==> src/rtl/shift_register_pkg.sv <==
// Shared definitions for the universal shift register: operation encodings
// and the helper that sizes the shift counter from the register width.
package shift_register_pkg;

    typedef enum logic [1:0] {
        SHREG_HOLD = 2'b00,
        SHREG_SHL  = 2'b01,
        SHREG_SHR  = 2'b10,
        SHREG_LOAD = 2'b11
    } shreg_mode_e;

    // Counter width able to hold 0..width-1; never narrower than one bit.
    function automatic int shreg_cnt_width(input int width);
        int w;
        w = $clog2(width);
        if (w < 1) begin
            return 1;
        end else begin
            return w;
        end
    endfunction

endpackage

==> src/rtl/shift_register_word_counter.sv <==
// Word framing counter: counts enabled shifts modulo WIDTH and pulses
// word_done for one cycle after the shift that completes a word.
module shift_register_word_counter
    import shift_register_pkg::*;
#(
    parameter  int WIDTH = 32,
    localparam int CNT_W = shreg_cnt_width(WIDTH)
) (
    input  logic             clk,
    input  logic             rst_n,
    input  logic             shift_en,
    input  logic             clear,
    output logic [CNT_W-1:0] bit_cnt,
    output logic             word_done
);

    localparam logic [CNT_W-1:0] CNT_LAST = CNT_W'(WIDTH - 1);
    localparam logic [CNT_W-1:0] CNT_ONE  = CNT_W'(1);
    localparam logic [CNT_W-1:0] CNT_ZERO = {CNT_W{1'b0}};

    logic [CNT_W-1:0] bit_cnt_d;
    logic [CNT_W-1:0] bit_cnt_q;
    logic             word_done_d;
    logic             word_done_q;

    // Next count and pulse; a load clears the count, the pulse drops whenever no wrap occurs.
    always_comb begin
        bit_cnt_d   = bit_cnt_q;
        word_done_d = 1'b0;
        if (clear) begin
            bit_cnt_d = CNT_ZERO;
        end else if (shift_en) begin
            if (bit_cnt_q == CNT_LAST) begin
                bit_cnt_d   = CNT_ZERO;
                word_done_d = 1'b1;
            end else begin
                bit_cnt_d = bit_cnt_q + CNT_ONE;
            end
        end else begin
            bit_cnt_d = bit_cnt_q;
        end
    end

    // Counter and pulse flops; the pulse register updates every cycle so it never stretches.
    always_ff @(posedge clk or negedge rst_n) begin
        if (!rst_n) begin
            bit_cnt_q   <= CNT_ZERO;
            word_done_q <= 1'b0;
        end else begin
            bit_cnt_q   <= bit_cnt_d;
            word_done_q <= word_done_d;
        end
    end

    assign bit_cnt   = bit_cnt_q;
    assign word_done = word_done_q;

endmodule

==> src/rtl/shift_register_universal.sv <==
// Universal shift register (SISO/SIPO/PISO/PIPO) with word framing counter.
// Optional rotate support is enabled by defining SHIFT_REGISTER_ROTATE_EN,
// which adds the rot input that recirculates the exiting bit.
module shift_register_universal
    import shift_register_pkg::*;
#(
    parameter  int WIDTH = 32,
    localparam int CNT_W = shreg_cnt_width(WIDTH)
) (
    input  logic             clk,
    input  logic             rst_n,
    input  logic             clken,
    input  logic [1:0]       mode,
`ifdef SHIFT_REGISTER_ROTATE_EN
    input  logic             rot,
`endif
    input  logic             si,
    input  logic [WIDTH-1:0] pdin,
    output logic             so,
    output logic [WIDTH-1:0] pdout,
    output logic [CNT_W-1:0] bit_cnt,
    output logic             word_done
);

    shreg_mode_e      mode_s;
    logic [WIDTH-1:0] shreg_d;
    logic [WIDTH-1:0] shreg_q;
    logic             fill_shl_s;
    logic             fill_shr_s;
    logic             shift_en_s;
    logic             clear_s;

    assign mode_s = shreg_mode_e'(mode);

`ifdef SHIFT_REGISTER_ROTATE_EN
    assign fill_shl_s = rot ? shreg_q[WIDTH-1] : si;
    assign fill_shr_s = rot ? shreg_q[0]       : si;
`else
    assign fill_shl_s = si;
    assign fill_shr_s = si;
`endif

    // Next register contents and counter controls, decoded from mode when enabled.
    always_comb begin
        shreg_d    = shreg_q;
        shift_en_s = 1'b0;
        clear_s    = 1'b0;
        if (clken) begin
            case (mode_s)
                SHREG_HOLD: begin
                    shreg_d = shreg_q;
                end
                SHREG_SHL: begin
                    shreg_d    = {shreg_q[WIDTH-2:0], fill_shl_s};
                    shift_en_s = 1'b1;
                end
                SHREG_SHR: begin
                    shreg_d    = {fill_shr_s, shreg_q[WIDTH-1:1]};
                    shift_en_s = 1'b1;
                end
                SHREG_LOAD: begin
                    shreg_d = pdin;
                    clear_s = 1'b1;
                end
                default: begin
                    shreg_d = shreg_q;
                end
            endcase
        end else begin
            shreg_d = shreg_q;
        end
    end

    // Shift register state.
    always_ff @(posedge clk or negedge rst_n) begin
        if (!rst_n) begin
            shreg_q <= {WIDTH{1'b0}};
        end else begin
            shreg_q <= shreg_d;
        end
    end

    shift_register_word_counter #(
        .WIDTH (WIDTH)
    ) u_word_counter (
        .clk       (clk),
        .rst_n     (rst_n),
        .shift_en  (shift_en_s),
        .clear     (clear_s),
        .bit_cnt   (bit_cnt),
        .word_done (word_done)
    );

    // so shows the bit the next shift in the selected direction drops.
    assign so    = (mode_s == SHREG_SHR) ? shreg_q[0] : shreg_q[WIDTH-1];
    assign pdout = shreg_q;

endmodule
==> config.mk <==
export PLATFORM = asap7
export DESIGN_NAME = shift_register_universal
export DESIGN_NICKNAME = d
export VERILOG_FILES = /design/src/rtl/shift_register_pkg.sv /design/src/rtl/shift_register_word_counter.sv /design/src/rtl/shift_register_universal.sv
export SDC_FILE = /design/constraint.sdc
export NUM_CORES = 1
export LEC_CHECK = 0
export ABC_AREA = 1
export BUFFER_PORTS_ARGS = -buffer_cell BUFx2_ASAP7_75t_R
export CORE_ASPECT_RATIO = 1.1
export CORE_MARGIN = 1.2
export CORE_UTILIZATION = 30
export CORNER = BC
export DETAILED_ROUTE_END_ITERATION = 10
export PLACE_DENSITY_LB_ADDON = 0.1
export SETUP_SLACK_MARGIN = 40.0
export SYNTH_ARGS = -nofsm -noshare
export SYNTH_HDL_FRONTEND = slang
export SYNTH_HIERARCHICAL = 1
export SYNTH_MINIMUM_KEEP_SIZE = 0
export SYNTH_SLANG_ARGS = --single-unit
==> constraint.sdc <==
# times in ps, capacitances in fF
create_clock -name clk -period 260 [get_ports clk]
set_clock_uncertainty 20 [all_clocks]
set_input_delay 13 -clock clk [delete_from_list [all_inputs] [get_ports clk]]
set_output_delay 13 -clock clk [all_outputs]
set_load 1 [all_outputs]
Word level (Yosys, flattened, before mapping)
Index checks and enable logic that the tools add are counted.
- register bits: 38
- input bits: 38
- output and inout bits: 39
- word-level logic and storage cells: 25
- $add $sub $neg: 1
- equality and inequality tests: 4
- multiplexer cells: 12
- bitwise logic cells: 1
- reduce and logical (&&, ||, !) cells: 4
- operator list (operator ; number):
    case mux 32 bit (3 select lines) ; 1
    2-to-1 mux 5 bit ; 3
    2-to-1 mux 1 bit ; 8
    adder 5 x 1 -> 5 bit, second input constant ; 1
    == test 5 bit, second input constant ; 1
    == test 2 bit, second input constant ; 2
    == test 2 x 1 -> 1 bit, second input constant ; 1
    logical NOT 2 bit ; 1
    AND reduction 2 bit ; 1
    nonzero test 2 bit ; 1
    OR reduction 2 bit ; 1
    inverter 1 bit ; 1

Logic depth before layout (Yosys ltp)
- depth after elaboration: 6
- depth in mapped cells: 10
- mapped depth without buffers: 7

Hierarchy
Netlist, hierarchy kept.
- by module, submodules not included (module ; times used ; cells an instance ; area an instance (um^2) ; sequential area each (um^2)):
    shift_register_universal ; 1 ; 291 ; 42.136 ; 12.131
    shift_register_word_counter ; 1 ; 35 ; 5.424 ; 2.274

Worst setup path after synthesis
OpenSTA, ideal clock, no wires.
- path type: input -> register
- from: input mode[1]
- to: register u_word_counter.word_done_q, in the netlist u_word_counter/word_done
- library setup time: 14.9 ps
- arrival time: 137.9 ps
- data required time: 225.1 ps
- path slack: 87.2 ps
- cell stages on the path: 8
- path buffers: 3
- cells stage by stage: BUFx6f -> INVx8 -> BUFx4 -> OA21x2 -> BUFx6f -> NAND2x1 -> INVx1 -> AND4x2
- cells in the longest elaborated chain, start to end: 6
- elaborated cells between the ends (all ways): 10
- those cells by class: 3 x eq/ne; 6 x mux; 1 x reduce/logical
- RTL lines (item ; line ; text):
    from (decl) ; shift_register_universal.sv:13 ; input logic [1:0] mode,
    == test 2 bit or == test 2 x 1 -> 1 bit (tied branches) ; shift_register_universal.sv:49 ; case (mode_s)
    OR reduction 2 bit (no source line) (*) ; -- ;
    2-to-1 mux 1 bit (*) ; shift_register_universal.sv:49 ;
    2-to-1 mux 1 bit (*) ; shift_register_universal.sv:48 ; if (clken) begin
    named net shift_en_s ; shift_register_universal.sv:30 ; logic shift_en_s;
    2-to-1 mux 1 bit (*) ; shift_register_word_counter.sv:32 ; end else if (shift_en) begin
    2-to-1 mux 1 bit (*) ; shift_register_word_counter.sv:30 ; if (clear) begin
    named net u_word_counter.word_done_d ; shift_register_word_counter.sv:23 ; logic word_done_d;
    to (signal assigned) ; shift_register_word_counter.sv:51 ; word_done_q <= word_done_d;
    to (decl) ; shift_register_word_counter.sv:24 ; logic word_done_q;
Mark *: on every way through the listed nets, which the timed path passes. The rest lies on a longest branch.
A chain may end at the register's enable or synchronous reset.

Worst setup path in the final report
- from: input mode[0]
- to: register shreg_q[25], in the netlist pdout[25]
- cells in the longest elaborated chain, start to end: 3
- elaborated cells between the ends (all ways): 7
- those cells by class: 3 x eq/ne; 1 x mux; 1 x bitwise; 2 x reduce/logical
- RTL lines (item ; line ; text):
    branches (longest 3 deep; another with case mux 32 bit (3 select lines)) ; -- ;
    to (signal assigned) ; shift_register_universal.sv:77 ; shreg_q <= {WIDTH{1'b0}};
    to (signal assigned) ; shift_register_universal.sv:79 ; shreg_q <= shreg_d;
    to (decl) ; shift_register_universal.sv:27 ; logic [WIDTH-1:0] shreg_q;
Several ways; the timed one is not identified.

==> run metrics <==
outcome finished with violations; failing checks negative hold slack; Starting Density a little under a third; Pleak 33.47 nW; Clock Tree Buf Depth 2; clk sinks 38; fin nets 597; root buffer cell BUFx4; main area contributors after synthesis DFFASRHQNx1 (30%), NOR3x1 (21%), NOR2x2 (10%); Placer Congestion approximately 0.51; DR vias around 3500; post-CTS setup buffers 0; num rows 48; CP Data Arrival Time 226 ps; Worst Hold Margin -4.679 ps; main combinational cell family by area after synthesis simple AND/OR/NAND/NOR gates; vias per inst around 5.3; drt total wl 986 microns; simple-gate share of the synthesized area 48.04%; Final min period around 220 ps; Max Clk Rate between 4 and 5 GHz; crit start category input port; Core Region 154.7 sq um; CP Max Fanout 63; Fin Setup TNS 0 ps; CP Capture Type flop; Max Slew Vio Count 0; dpl cells 517; GRT Total Usage 5.559%; final setup fails 0; post-synthesis sequential area ratio 30.29%; Final Cycle Share 83.42%; Die Height 15.61 microns; R2R setup slack 110 ps; worst setup path start mode[0]; Buffers & Inverters on Critical Path 4; first-pass GRT wire length 1635 microns; CP Cell Sequence BUFx2, BUFx6f, OAI21x1, BUFx6f, NOR3x1, AOI21x1, BUFx2; Ports 77; post-synth top area share around 30%; Detail Route Antenna Nets 0; Util after Layout between 40 and 50%; cells on worst reg2reg path 4; port bufs 76; Skew-Pair Late Insertion Delay around 42 ps; DRT Pass-1 Iters 2; Post-CTS Hold Buffers 108; register bit total from synthesis 38; worst hold path class in2async; final instance count without filler cells about 660; Num CTS Buffers 5; max cap viols 0; CP max stage delay 34 ps; DRT iter0 DRCs 42; Layout area overhead 37.52%; critical path class in2reg; RSZ-0062 raised after global routing no; CTS-repair resized insts 0; Synth Instances 326; largest net degree at the start of global routing 64; Power Dens Cells 13150 nW/um^2; post-synthesis cell type count 27; Slew @ Worst Pin 148.3 ps; Die Footprint 224.8 sq um; global route overflow 0; number of fill cells 895; Clock transition at path regs around 17 ps; largest area contributor in the netlist DFFASRHQNx1; worst setup path end pdout[25]$_DFFE_PN0P_; CP top delay family buffers and inverters; complex-gate fraction of the synthesized area 9.626%; Storage cell area 14.41 sq um; overall power 0.8601 mW; # H-tree levels 2; most frequent cells in the layout BUFx2 (207), NOR3x1 (63), INVx1 (39); worst relative slew slack 53.66%; Yosys warnings 33; Post-DP HPWL ~700 microns; Die Wd approximately 14 microns; xor-xnor portion of the synthesized cell area 0.3679%; Avg Inst Size Synth 0.1459 sq um; VDD IR max 3443 uV; Critical Path Stages 7; slowest CP cell NOR3x1; DRC viols 0; DR WL/cell roughly 1.5 microns; most common cell after layout, fill and taps aside BUFx2; mapped cell area around 48 sq um; vias in the first global route 3592; Critical R2R Launch pdout[30]$_DFFE_PN0P_; share of cells above drive strength 1 between 50% and 60%; diode count 0; Critical Path RT ~270 ps; multi-input logic area between 20 and 30 sq um; Hold Violations, Final 17; Adder-Cell Fraction of Synth Area 0%; CTS tree done; worst r2r dst pdout[29]$_DFFE_PN0P_
registers in the layout, summed over array words and instances (netlist names):
signal and count:
pdout 32, u_word_counter/bit_cnt 5, u_word_counter/word_done 1
report_power, final:
group	internal [mW]	leakage [nW]	total, mW	switching, mW
logic	0.193	28.1	0.369	0.176
registers	0.243	4.56	0.316	0.0723
clock network	0.0977	0.837	0.175	0.0773
routing by layer:
layer | up-vias | wire length [microns] | track usage [%]
M4 | 46 | 51 | 1.514
M7 | - | 0 | 0
M6 | 0 | 0 | 0
M2 | 1877 | 394 | 11.71
M3 | 112 | 490 | 11.65
M1 | 1446 | - | -
M5 | 0 | 49 | 2.111
worst min-delay path, stage by stage:
cell,delay [ps]
BUFx2,10
BUFx2,11
BUFx2,53
worst min path at each step:
stage / from / slack (ps) / depth (start not counted) / end
floorplan: rst_n / -24 / 0 / pdout[0]$_DFFE_PN0P_
global placement: pdin[24] / 11 / 3 / pdout[24]$_DFFE_PN0P_
detailed placement: pdin[17] / 11 / 3 / pdout[17]$_DFFE_PN0P_
CTS: pdin[10] / -35 / 3 / pdout[10]$_DFFE_PN0P_
global route: rst_n / -0.01 / 3 / u_word_counter/bit_cnt[4]$_DFFE_PN0P_
finish: rst_n / -5 / 3 / u_word_counter/bit_cnt[4]$_DFFE_PN0P_
Yosys cell counts (all sizes together):
cell       count
XNOR2          1
NAND3          3
AND3           3
AND2          33
INV           44
BUF           22
OA21           2
AOI21         34
AO21           2
TIEHI          2
DFFASRHQN     38
NAND2         36
OAI21          2
NOR2          40
AND4           1
NOR3          63
metrics by stage:
stage	setup slack (ps)	area, sq um	hold WS, ps
after floorplan	87.20	49.13	-23.90
after global placement	48.10	54.82	10.54
after detailed placement	46.30	54.82	10.69
after CTS	75.22	63.73	-34.75
after global routing	43.19	65.41	-0.01488
final	43.10	65.41	-4.679
final cells by class:
class | count | share of cell area, %
inverter | 44 | 3.188
sequential | 38 | 22.02
multi-input combinational | 220 | 42.20
timing repair buffer | 212 | 24.19
tap | 96 | 4.280
clock buffer | 8 | 1.583
tie | 38 | 2.541
logic make-up (layout without fill, tap and decap cells):
logic type             count (synthesis)  after routing
AND/OR/NAND/NOR                      179            179
AO/OA/AOI/OAI                         40             40
other                                  2             38
buffers and inverters                 66            264
XOR/XNOR                               1              1
flip-flops                            38             38
Note: power is estimated with default switching activity, not from simulation.
